## src/rtl/div_counter.sv

```systemverilog
// Programmable terminal-count divider: one-shot or periodic runs with tick and done outputs.
// Optional registered divided output count_toggle when DIV_COUNTER_TOGGLE_EN is defined.
module div_counter #(
  parameter int WIDTH = 32
) (
  input  logic             count_in,
  input  logic             count_reset_n,
  input  logic             count_enable,
  input  logic             count_start,
  input  logic             count_stop,
  input  logic             count_mode,
  input  logic [WIDTH-1:0] count_target,
  output logic [WIDTH-1:0] count_value,
  output logic             count_busy,
  output logic             count_completed,
  output logic             count_tick
`ifdef DIV_COUNTER_TOGGLE_EN
  ,
  output logic             count_toggle
`endif
);

  typedef enum logic [1:0] {
    ST_IDLE = 2'd0,
    ST_RUN  = 2'd1,
    ST_DONE = 2'd2
  } state_t;

  localparam logic [WIDTH-1:0] CNT_ZERO = {WIDTH{1'b0}};
  localparam logic [WIDTH-1:0] CNT_ONE  = {{(WIDTH-1){1'b0}}, 1'b1};

  state_t           state_r, state_s;
  logic [WIDTH-1:0] target_r, target_s;
  logic             mode_r, mode_s;
  logic [WIDTH-1:0] value_r, value_s;
  logic             busy_r, busy_s;
  logic             completed_r, completed_s;
  logic             tick_r, tick_s;
  logic             term_s;
`ifdef DIV_COUNTER_TOGGLE_EN
  logic             toggle_r, toggle_s;
`endif

  // Last count of the period; unsigned wrap keeps target 2^WIDTH-1 in range.
  assign term_s = (value_r == (target_r - CNT_ONE));

  // Next-state and next-output computation; start has priority over stop.
  always_comb begin
    state_s     = state_r;
    target_s    = target_r;
    mode_s      = mode_r;
    value_s     = value_r;
    completed_s = completed_r;
    tick_s      = 1'b0;
`ifdef DIV_COUNTER_TOGGLE_EN
    toggle_s    = toggle_r;
`endif
    if (count_start) begin
      value_s     = CNT_ZERO;
      completed_s = 1'b0;
`ifdef DIV_COUNTER_TOGGLE_EN
      toggle_s    = 1'b0;
`endif
      if (count_target != CNT_ZERO) begin
        target_s = count_target;
        mode_s   = count_mode;
        state_s  = ST_RUN;
      end else begin
        state_s  = ST_IDLE;
      end
    end else if (count_stop) begin
      state_s     = ST_IDLE;
      value_s     = CNT_ZERO;
      completed_s = 1'b0;
`ifdef DIV_COUNTER_TOGGLE_EN
      toggle_s    = 1'b0;
`endif
    end else begin
      case (state_r)
        ST_IDLE: begin
          state_s = ST_IDLE;
        end
        ST_RUN: begin
          if (count_enable) begin
            if (term_s) begin
              value_s = CNT_ZERO;
              tick_s  = 1'b1;
`ifdef DIV_COUNTER_TOGGLE_EN
              toggle_s = ~toggle_r;
`endif
              if (mode_r) begin
                state_s = ST_RUN;
              end else begin
                state_s     = ST_DONE;
                completed_s = 1'b1;
              end
            end else begin
              value_s = value_r + CNT_ONE;
            end
          end else begin
            state_s = ST_RUN;
          end
        end
        ST_DONE: begin
          value_s = CNT_ZERO;
        end
        default: begin
          state_s     = ST_IDLE;
          value_s     = CNT_ZERO;
          completed_s = 1'b0;
        end
      endcase
    end
    busy_s = (state_s == ST_RUN);
  end

  // State and output registers.
  always_ff @(posedge count_in or negedge count_reset_n) begin
    if (!count_reset_n) begin
      state_r     <= ST_IDLE;
      target_r    <= CNT_ZERO;
      mode_r      <= 1'b0;
      value_r     <= CNT_ZERO;
      busy_r      <= 1'b0;
      completed_r <= 1'b0;
      tick_r      <= 1'b0;
    end else begin
      state_r     <= state_s;
      target_r    <= target_s;
      mode_r      <= mode_s;
      value_r     <= value_s;
      busy_r      <= busy_s;
      completed_r <= completed_s;
      tick_r      <= tick_s;
    end
  end

`ifdef DIV_COUNTER_TOGGLE_EN
  // Divided output register.
  always_ff @(posedge count_in or negedge count_reset_n) begin
    if (!count_reset_n) begin
      toggle_r <= 1'b0;
    end else begin
      toggle_r <= toggle_s;
    end
  end

  assign count_toggle = toggle_r;
`endif

  assign count_value     = value_r;
  assign count_busy      = busy_r;
  assign count_completed = completed_r;
  assign count_tick      = tick_r;

endmodule
```

## config.mk

```make
export PLATFORM = ihp-sg13g2
export DESIGN_NAME = div_counter
export DESIGN_NICKNAME = d
export VERILOG_FILES = /design/src/rtl/div_counter.sv
export SDC_FILE = /design/constraint.sdc
export NUM_CORES = 1
export LEC_CHECK = 0
export BUFFER_PORTS_ARGS = -buffer_cell sg13g2_buf_4
export CAP_MARGIN = 40
export CORE_UTILIZATION = 30
export DETAILED_ROUTE_END_ITERATION = 7
export GPL_TIMING_DRIVEN = 0
export REMOVE_ABC_BUFFERS = 1
export SYNTH_ARGS = -nofsm -noshare
export SYNTH_HDL_FRONTEND = slang
export SYNTH_SLANG_ARGS = --single-unit
```

## constraint.sdc

```tcl
create_clock -name count_in -period 2.15 [get_ports count_in]
set_input_delay 0.1075 -clock count_in [delete_from_list [all_inputs] [get_ports count_in]]
set_output_delay 0.1075 -clock count_in [all_outputs]
set_load 0.03 [all_outputs]
```

==> flow_metrics.py, run 1 <==
metrics = {
    "drt": {
        "post_drt_via_cell_ratio": 6.17,
        "drt_first_iter_violations": 176,
        "route.vias.total": 3909,
        "detail_route.drc_violations": 0,
        "drt-pass1-iter-count": 4,
        "overall_routed_net_length_um": 18100,
        "drt.antenna.violating_nets": 0,
        "drt-wirelength-per-cell_um": 28.5,
    },
    "place": {
        "place.gp.congestion": 0.490,
        "port_buffers": 72,
        "dp.final_hpwl_um": 13900,
        "placed_cells": 556,
        "place_worst_setup_slack_ps": -805,
    },
    "floorplan": {
        "starting_utilization_of_the_core_area_pct": 30.5,
        "design.die.area_um2": 38400,
        "die_height_um": 196,
        "placement_rows": 42,
        "die_x_um": 196,
        "floorplan.tapcells": 0,
        "core_region_area_um2": 25500,
        "design.portCount": 73,
    },
    "timing": {
        "tightestPinTransition_ps": 432,
        "timing.final.max_slew_violations": 0,
        "slew_headroom_pct": 82.8,
        "final_critical_path_time_including_i_o_delays_and_setup_ps": 2080,
        "final.setup_skew_ps": 13.3,
        "finalHoldViolations": 0,
        "fanout_violations": 1,
        "rsz_0062_raised_after_global_routing": "true",
        "finalWorstSetupSlack_ps": 69.6,
        "maximum_clock_frequency_mhz": 481,
        "setup_viol_count_final": 0,
        "timing.final.crit_share_pct": 96.8,
    },
    "run": {
        "max-cap-violations": 0,
    },
    "clocking": {
        "clockRootBuffer": "sg13g2_buf_8",
        "clock_sink_count": 69,
        "clk_pin_slew_worst_paths_ps": 30,
        "cts_inserted_buffers": 17,
        "cts_buffer_depth": 2,
        "cts_max_level": 4,
        "cts_tree": "done",
        "worstSkewPairLatency_ps": 300,
    },
    "critical_path": {
        "crit_start_category": "flip-flop",
        "worst_setup_path_end_kind": "flip-flop",
        "critPathArrivalTime_ps": 2240,
        "critical_path_class": "reg -> reg",
        "cp.required_ps": 2310,
        "worstPathMaxFanout": 6,
    },
    "logic_synthesis": {
        "synth.top_cells.by_area": "sg13g2_dfrbpq_1 44%, sg13g2_mux2_1 9.6%, sg13g2_xnor2_1 4.7%",
        "yosysWarningCount": 1,
        "post_synth_instance_area_um2": 7770,
        "post_synth_num_cell_types": 31,
        "proportion_of_synthesized_chip_area_in_sequential_cells_pct": 43.5,
        "post_synth.cell_area_avg_um2": 16.0,
        "synthesis.instances": 487,
        "synthDominantAreaCellType": "sg13g2_dfrbpq_1",
        "postSynthRegisterBits": 69,
        "synth_top_area_share_pct": 43.5,
    },
    "final_layout": {
        "n_fill_cell": 1559,
        "layout.cells.non_filler": 634,
        "post_route_cells_drive_above_1_share_pct": 19.6,
        "layout_overhead_on_the_synthesized_area_pct": 33.7,
        "n_antenna_cell": 0,
        "seq_area_um2": 3390,
        "mostFrequentLayoutCell": "sg13g2_buf_4",
        "final_net_count": 663,
        "top_library_cells_by_usage_in_the_layout_fill_and_taps_aside": "75 x sg13g2_buf_4, 65 x sg13g2_dfrbpq_1, 50 x sg13g2_buf_1",
        "multi_input_comb_area_um2": 4050,
    },
    "power": {
        "post-layout-total-power_mw": 3.76,
        "clkPwrFrac_pct": 42.6,
        "internal-power_mw": 3.10,
        "comb_power_share_pct": 8.3,
        "power.net_switching_uw": 661,
        "power_density_nw_per_um2": 362,
        "power.ir.vdd_worst_mv": 4.40,
        "netSwitchingFraction_pct": 17.6,
        "pwr-share-seq_pct": 49.1,
        "static_leak_nw": 1020,
    },
    "global_route": {
        "grt_antenna_before_repair": 0,
        "grtUsageTotal_pct": 6.42,
        "grt_remaining_overflow": 0,
        "largest_net_degree_at_the_start_of_global_routing": 17,
        "grt_pass1_wl_um": 28200,
        "first_global_vias": 4048,
    },
    "min_path": {
        "hold_path.class": "in -> reg",
    },
    "status": {
        "violations": "fanout limit",
        "outcome": "complete, but fails checks",
    },
}
[timing repair]
action                     4_1_cts  5_1_grt
hold endpoints to repair        20        5
setup endpoints to repair       36       36
resized for setup               25       15
hold buffers                    20        5
pin swaps                        9       13
setup buffers                   18        8
[Yosys cell counts]
library cell and number:
sg13g2_dfrbpq_1 69, sg13g2_nor2_1 46, sg13g2_nand2_1 44, sg13g2_mux2_1 41
sg13g2_buf_1 28, sg13g2_nor4_1 27, sg13g2_nand4_1 26, sg13g2_xnor2_1 25
sg13g2_nor3_1 24, sg13g2_nand3_1 22, sg13g2_inv_1 20, sg13g2_xor2_1 20
sg13g2_o21ai_1 17, sg13g2_nor2b_1 12, sg13g2_a21oi_1 7, sg13g2_and2_1 7
sg13g2_nand3b_1 7, sg13g2_or2_1 7, sg13g2_buf_4 6, sg13g2_a22oi_1 5
sg13g2_buf_2 5, sg13g2_a221oi_1 4, sg13g2_and3_1 4, sg13g2_nand2b_1 4
sg13g2_nor4_2 3, sg13g2_a21o_1 2, sg13g2_and4_1 1, sg13g2_nand2b_2 1
sg13g2_nor2_2 1, sg13g2_or3_1 1, sg13g2_or4_1 1
[final timing paths]
path / from / end / cells past startpoint / slack, ps
max: target_r[2] / count_completed / 14 / 70
min: count_target[1] / target_r[1] / 2 / 20
max reg2reg: target_r[2] / count_completed / 14 / 70
min reg2reg: count_completed / count_completed / 2 / 320
max in group asynchronous: count_reset_n / count_value[6] / 5 / 1210
min in group asynchronous: count_reset_n / mode_r / 3 / 310
[stage by stage]
| step | TNS (ps) | instance area, um2 | util, % | hold slack (ps) |
|---|---|---|---|---|
| CTS | 0 | 10100 | 39.8 | 0.310 |
| global placement | -79610 | 8480 | 33.3 | 302 |
| finish | 0 | 10400 | 40.8 | 18.7 |
| detailed placement | -17130 | 8740 | 34.3 | 307 |
| global route | -1100 | 10400 | 40.8 | 10.4 |
| floorplan | -16450 | 7430 | - | 205 |
[flip-flops by register name, indices dropped and copies added, names as in the netlist]
register / flops
count_tick: 1
count_busy: 1
target_r: 32
count_completed: 1
mode_r: 1
state_r: 1
count_value: 32
[metal layers]
| metal | share of wire, % | wire [um] | global-route usage (%) | up-vias |
|---|---|---|---|---|
| Metal1 | - | - | - | 2049 |
| Metal2 | 53 | 9550 | 15.5 | 1781 |
| Metal3 | 45 | 8080 | 10.6 | 79 |
| Metal4 | 2.4 | 432 | 0.151 | 0 |
| Metal5 | 0 | 0 | 0 | - |
[power groups by stage]
stage | clock [mW] | sequential (mW) | combinational (mW)
3_5_place_dp | 0 | 1.86 | 0.253
4_1_cts | 1.62 | 1.85 | 0.294
2_1_floorplan | 0 | 1.85 | 0.153
5_1_grt | 1.68 | 1.86 | 0.339
6_report | 1.60 | 1.85 | 0.312
3_3_place_gp | 0 | 1.86 | 0.243
[layout make-up]
cell class | instances | area share, %
Clock buffer | 17 | 7.21
Clock inverter | 11 | 0.576
Inverter | 20 | 1.05
Multi-Input combinational cell | 359 | 39.0
Sequential cell | 69 | 32.6
Timing Repair Buffer | 158 | 19.6
[critical path, stage by stage, from the launching register on]
cell,delay [ps]
sg13g2_dfrbpq_2,190
sg13g2_nor4_2,180
sg13g2_nand4_1,180
sg13g2_buf_4,130
sg13g2_buf_1,80
sg13g2_nor2_2,90
sg13g2_and4_1,180
sg13g2_nor3_1,60
sg13g2_nor4_2,150
sg13g2_nand4_1,140
sg13g2_buf_2,120
sg13g2_buf_8,80
sg13g2_buf_2,90
sg13g2_nand2b_2,130
sg13g2_a221oi_1,140
[cells by family (layout without fill, tap and decap cells)]
kind of cell / count (synthesis) / after routing / share of synthesized area, %
and+or+nand+nor: 238 / 238 / 28.2
DFF: 69 / 69 / 43.5
buffers and inverters: 59 / 206 / 5.72
xor gates and xnor gates: 45 / 45 / 8.41
muxes: 41 / 41 / 9.58
AOI/OAI and AO/OA: 35 / 35 / 4.57
Power figures use the tool's default switching activity.
==> run 2, diff against run 1 <==
--- a/config.mk
+++ b/config.mk
@@ -10,7 +10,6 @@
 export CORE_UTILIZATION = 30
 export DETAILED_ROUTE_END_ITERATION = 7
 export GPL_TIMING_DRIVEN = 0
-export REMOVE_ABC_BUFFERS = 1
 export SYNTH_ARGS = -nofsm -noshare
 export SYNTH_HDL_FRONTEND = slang
 export SYNTH_SLANG_ARGS = --single-unit
==> flow_metrics.py, run 2 (synthesized netlist as in run 1, its figures left out) <==
metrics = {
    "status": {
        "outcome": "complete, but fails checks",
        "violations": "fanout limit",
    },
    "drt": {
        "detail_route.drc_violations": 0,
        "route.vias.total": 4029,
        "post_drt_via_cell_ratio": 6.06,
        "drt_first_iter_violations": 246,
        "drt-wirelength-per-cell_um": 27.7,
        "drt.antenna.violating_nets": 0,
        "drt-pass1-iter-count": 4,
        "overall_routed_net_length_um": 18500,
    },
    "clocking": {
        "clk_pin_slew_worst_paths_ps": 30,
        "clockRootBuffer": "sg13g2_buf_8",
        "cts_inserted_buffers": 17,
        "cts_tree": "done",
        "clock_sink_count": 69,
        "cts_buffer_depth": 2,
        "worstSkewPairLatency_ps": 300,
        "cts_max_level": 4,
    },
    "global_route": {
        "first_global_vias": 4031,
        "grtUsageTotal_pct": 6.29,
        "grt_antenna_before_repair": 0,
        "grt_pass1_wl_um": 27400,
        "largest_net_degree_at_the_start_of_global_routing": 17,
        "grt_remaining_overflow": 0,
    },
    "run": {
        "max-cap-violations": 0,
    },
    "critical_path": {
        "cp.required_ps": 2310,
        "crit_start_category": "flip-flop",
        "critPathArrivalTime_ps": 2280,
        "setup.worst_path.end": "count_value[29]",
        "timing.reg2reg.setup_slack_ps": 30,
        "worst_setup_path_end_kind": "flip-flop",
        "critical_path_class": "reg -> reg",
        "reg2reg_from": "target_r[2]",
        "worstPathMaxFanout": 8,
        "r2r-end": "count_value[29]",
        "critical_path_source": "target_r[2]",
        "r2r.worst_path.cells": 16,
    },
    "final_layout": {
        "layout_overhead_on_the_synthesized_area_pct": 38.7,
        "post_route_cells_drive_above_1_share_pct": 21.1,
        "n_fill_cell": 1538,
        "final_net_count": 694,
        "utilization_pct": 42.3,
        "multi_input_comb_area_um2": 4070,
        "mostFrequentLayoutCell": "sg13g2_buf_4",
        "top_library_cells_by_usage_in_the_layout_fill_and_taps_aside": "76 x sg13g2_buf_4, 69 x sg13g2_dfrbpq_1, 67 x sg13g2_buf_1",
        "n_antenna_cell": 0,
        "seq_area_um2": 3380,
    },
    "min_path": {
        "hold_path.class": "in -> reg",
        "hold_path.startpoint": "count_target[30]",
        "worstHoldPathCells": 2,
    },
    "logic_synthesis": {
        "syn-num-nets": 525,
    },
    "floorplan": {
        "die_x_um": 196,
        "design.die.area_um2": 38400,
        "core_region_area_um2": 25500,
        "die_height_um": 196,
        "floorplan.tapcells": 0,
        "placement_rows": 42,
        "design.portCount": 73,
        "starting_utilization_of_the_core_area_pct": 30.5,
    },
    "timing": {
        "maximum_clock_frequency_mhz": 471,
        "setup_viol_count_final": 0,
        "final.setup_skew_ps": 7.82,
        "timing.final.max_slew_violations": 0,
        "slew_headroom_pct": 82.3,
        "tightestPinTransition_ps": 443,
        "timing.final.crit_share_pct": 98.7,
        "rsz_0062_raised_after_global_routing": "true",
        "finalHoldViolations": 0,
        "final_critical_path_time_including_i_o_delays_and_setup_ps": 2120,
        "fanout_violations": 1,
    },
    "power": {
        "post-layout-total-power_mw": 3.77,
        "power.ir.vdd_worst_mv": 9.56,
        "power_density_nw_per_um2": 349,
        "netSwitchingFraction_pct": 17.4,
        "comb_power_share_pct": 9.1,
        "static_leak_nw": 998,
        "power.net_switching_uw": 655,
        "internal-power_mw": 3.11,
        "pwr-share-seq_pct": 48.7,
        "clkPwrFrac_pct": 42.2,
    },
    "place": {
        "dp.final_hpwl_um": 14000,
        "port_buffers": 72,
        "place.gp.congestion": 0.508,
    },
}
-- run 2: cell types whose count changed in the layout (fill, tap and decap cells not counted), moves of 2 or more --
cell / before / now
sg13g2_buf_16: 18 / 20
sg13g2_dfrbpq_2: 4 / 0
sg13g2_buf_1: 50 / 67
sg13g2_dlygate4sd3_1: 25 / 28
sg13g2_nor4_1: 22 / 24
sg13g2_buf_8: 3 / 5
sg13g2_buf_2: 4 / 10
sg13g2_nor4_2: 8 / 6
sg13g2_nor2_1: 40 / 29
sg13g2_dfrbpq_1: 65 / 69
sg13g2_nor2_2: 7 / 18
-- run 2: critical path, stage by stage, from the launching register on --
cell,delay [ps]
sg13g2_dfrbpq_1,180
sg13g2_buf_8,80
sg13g2_nor4_2,160
sg13g2_nand4_1,130
sg13g2_buf_2,120
sg13g2_buf_8,80
sg13g2_nand3b_1,150
sg13g2_mux2_1,170
sg13g2_o21ai_1,80
sg13g2_nor4_2,160
sg13g2_nand4_1,170
sg13g2_buf_4,140
sg13g2_buf_16,80
sg13g2_buf_16,70
sg13g2_buf_16,70
sg13g2_nand4_1,40
sg13g2_nand3_1,90
-- run 2: worst min-delay path by stage --
stage / endpoint / slack [ps]
5_1_grt: target_r[30] / 0.6
3_5_place_dp: target_r[26] / 310
3_3_place_gp: count_completed / 300
2_1_floorplan: count_busy / 200
4_1_cts: target_r[28] / 0.2
6_report: target_r[30] / 10
-- run 2: power groups by stage --
stage	Combinational [mW]	Clock, mW	Sequential, mW
6_report	0.343	1.59	1.83
5_1_grt	0.372	1.67	1.84
2_1_floorplan	0.177	0	1.83
3_3_place_gp	0.267	0	1.84
3_5_place_dp	0.286	0	1.84
4_1_cts	0.320	1.62	1.83
-- run 2: metal layers --
layer / track usage, % / wire length [um] / share of wire (%)
Metal5: 0 / 0 / 0
Metal4: 0 / 493 / 2.7
Metal2: 15.9 / 10000 / 54
Metal3: 9.96 / 7920 / 43
-- run 2: cell type report --
class	instances	share of cell area [%]
Clock inverter	11	0.556
Timing Repair Buffer	151	18.8
Inverter	20	1.01
Buffer	38	3.55
Sequential cell	69	31.4
Multi-Input combinational cell	359	37.7
Clock buffer	17	6.95
-- run 2: stage by stage --
step           area, um2  hold WS [ps]  TNS (ps)  setup WS, ps  std cells
2_1_floorplan       7770           205         0           286        487
3_3_place_gp        8810           304     -1930          -100        559
3_5_place_dp        8990           307    -14190          -551        583
4_1_cts            10300         0.195         0          4.05        643
5_1_grt            10800         0.641     -2110          -120        665
6_report           10800          13.2         0          28.8        665
-- run 2: what timing repair did --
action	in CTS	in global routing
endpoints found under the setup margin	36	29
pin swaps	8	25
resized for setup	16	34
setup buffers	9	18
endpoints found under the hold margin	23	5
hold buffers	23	5
==> run 3, diff against run 2 <==
--- a/config.mk
+++ b/config.mk
@@ -9,7 +9,6 @@
 export CAP_MARGIN = 40
 export CORE_UTILIZATION = 30
 export DETAILED_ROUTE_END_ITERATION = 7
-export GPL_TIMING_DRIVEN = 0
 export SYNTH_ARGS = -nofsm -noshare
 export SYNTH_HDL_FRONTEND = slang
 export SYNTH_SLANG_ARGS = --single-unit
==> constraint.sdc (replaced) <==
create_clock -name count_in -period 2.15 [get_ports count_in]
set_input_delay 0.215 -clock count_in [delete_from_list [all_inputs] [get_ports count_in]]
set_output_delay 0.215 -clock count_in [all_outputs]
set_load 0.03 [all_outputs]
==> flow_metrics.py, run 3 (synthesized netlist as in run 1, its figures left out) <==
metrics = {
    "status": {
        "outcome": "complete, but fails checks",
        "violations": "fanout limit",
    },
    "clocking": {
        "clockRootBuffer": "sg13g2_buf_8",
        "cts_max_level": 4,
        "worstSkewPairLatency_ps": 300,
        "cts_inserted_buffers": 17,
        "cts_hold_buf": 0,
        "clock_sink_count": 69,
        "clk_pin_slew_worst_paths_ps": 30,
        "cts_tree": "done",
        "cts_buffer_depth": 2,
    },
    "timing": {
        "timing.final.crit_share_pct": 91.7,
        "setup_viol_count_final": 0,
        "fanout_violations": 1,
        "final_critical_path_time_including_i_o_delays_and_setup_ps": 1970,
        "slew_headroom_pct": 84.9,
        "maximum_clock_frequency_mhz": 507,
        "final.setup_skew_ps": 10.6,
        "finalHoldViolations": 0,
        "tightestPinTransition_ps": 379,
        "timing.final.max_slew_violations": 0,
    },
    "global_route": {
        "largest_net_degree_at_the_start_of_global_routing": 17,
        "grt_remaining_overflow": 0,
        "grt_pass1_wl_um": 25600,
        "grt_antenna_before_repair": 0,
        "grtUsageTotal_pct": 5.84,
        "first_global_vias": 3830,
    },
    "place": {
        "dp.final_hpwl_um": 13300,
        "placed_cell_area_um2": 8900,
        "port_buffers": 72,
        "place.gp.congestion": 0.510,
    },
    "final_layout": {
        "n_antenna_cell": 0,
        "post_route_cells_drive_above_1_share_pct": 17.5,
        "mostFrequentLayoutCell": "sg13g2_buf_4",
        "final_design_area_no_fill_um2": 9750,
        "final_net_count": 630,
        "layout_overhead_on_the_synthesized_area_pct": 25.5,
        "top_library_cells_by_usage_in_the_layout_fill_and_taps_aside": "72 x sg13g2_buf_4, 69 x sg13g2_dfrbpq_1, 46 x sg13g2_nor2_1",
    },
    "floorplan": {
        "placement_rows": 42,
        "starting_utilization_of_the_core_area_pct": 30.5,
        "floorplan.tapcells": 0,
        "core_region_area_um2": 25500,
        "design.die.area_um2": 38400,
        "design.portCount": 73,
        "die_height_um": 196,
        "die_x_um": 196,
    },
    "critical_path": {
        "critPathArrivalTime_ps": 2150,
        "cp.required_ps": 2320,
        "worstPathMaxFanout": 8,
        "crit_start_category": "flip-flop",
        "worst_setup_path_end_kind": "flip-flop",
        "critical_path_class": "reg -> reg",
    },
    "power": {
        "power.net_switching_uw": 639,
        "clkPwrFrac_pct": 42.9,
        "post-layout-total-power_mw": 3.71,
        "comb_power_share_pct": 7.6,
        "netSwitchingFraction_pct": 17.2,
        "power.ir.vdd_worst_mv": 14.0,
        "internal-power_mw": 3.07,
        "pwr-share-seq_pct": 49.5,
        "static_leak_nw": 1050,
        "power_density_nw_per_um2": 381,
    },
    "drt": {
        "detail_route.drc_violations": 0,
        "drt-pass1-iter-count": 4,
        "overall_routed_net_length_um": 16600,
        "drt_first_iter_violations": 182,
        "route.vias.total": 3792,
        "drt.antenna.violating_nets": 0,
        "drt-wirelength-per-cell_um": 27.6,
        "post_drt_via_cell_ratio": 6.31,
    },
    "logic_synthesis": {
        "syn-num-nets": 525,
    },
    "run": {
        "max-cap-violations": 0,
    },
    "min_path": {
        "hold_path.class": "in -> reg",
    },
}
run 3: cell count changes in the layout (fill, tap and decap cells not counted), sizes merged:
cell	change
buf	-36
dlygate4sd3	-28
run 3: area by class of cell:
cell class / instances / area, um2
sequential: 69 / 3380
timing repair buffer: 125 / 1490
multi-input combinational: 359 / 3960
clock buffer: 17 / 749
fill: 1565 / 15700
clock inverter: 11 / 59.9
inverter: 20 / 109
run 3: path summary, 6_finish.rpt:
path / cells past startpoint / slack [ps] / start / end
setup / recovery: 13 / 180 / target_r[0] / count_value[15]
hold / removal: 2 / 120 / count_mode / mode_r
setup reg to reg: 13 / 180 / target_r[0] / count_value[15]
hold reg to reg: 1 / 320 / mode_r / state_r[1]
max in group asynchronous: 4 / 1430 / count_reset_n / count_value[7]
min in group asynchronous: 1 / 130 / count_reset_n / target_r[23]
run 3: power by group through the flow:
stage	sequential (mW)	combinational, mW	clock [mW]
final	1.84	0.282	1.59
after global routing	1.84	0.307	1.67
after detailed placement	1.85	0.278	0
after floorplan	1.83	0.177	0
after CTS	1.84	0.280	1.61
after global placement	1.85	0.271	0
run 3: through the flow:
step                setup TNS, ps  worst slack [ps]  hold WS (ps)  cells  util [%]
global placement                0               150           304    570      35.0
global route                -33.3             -12.1          82.4    601      38.3
floorplan                       0               286           282    487         -
finish                          0               178           115    601      38.3
detailed placement              0              79.9           314    570      35.0
CTS                             0              63.7          98.2    598      38.1
run 3: timing repair:
action,4_1_cts,5_1_grt
endpoints found under the setup margin,0,28
setup buffers,0,3
gates resized for setup,0,3
run 3: routing by layer:
metal	GRT usage [%]	up-vias	wire (um)
Metal5	0	-	0
Metal4	0.0579	0	575
Metal3	9.53	118	7530
Metal2	14.3	1702	8490
Metal1	-	1972	-
run 3: critical path, stage by stage, from the launching register on:
cell and delay (ps):
sg13g2_dfrbpq_1 230, sg13g2_nor4_2 140, sg13g2_nand4_1 140, sg13g2_buf_2 160, sg13g2_nor4_2 170, sg13g2_xnor2_1 130, sg13g2_a221oi_1 100, sg13g2_nor4_2 150
sg13g2_nand4_1 170, sg13g2_buf_1 110, sg13g2_a21oi_1 120, sg13g2_buf_8 120, sg13g2_buf_8 80, sg13g2_nor2_1 30
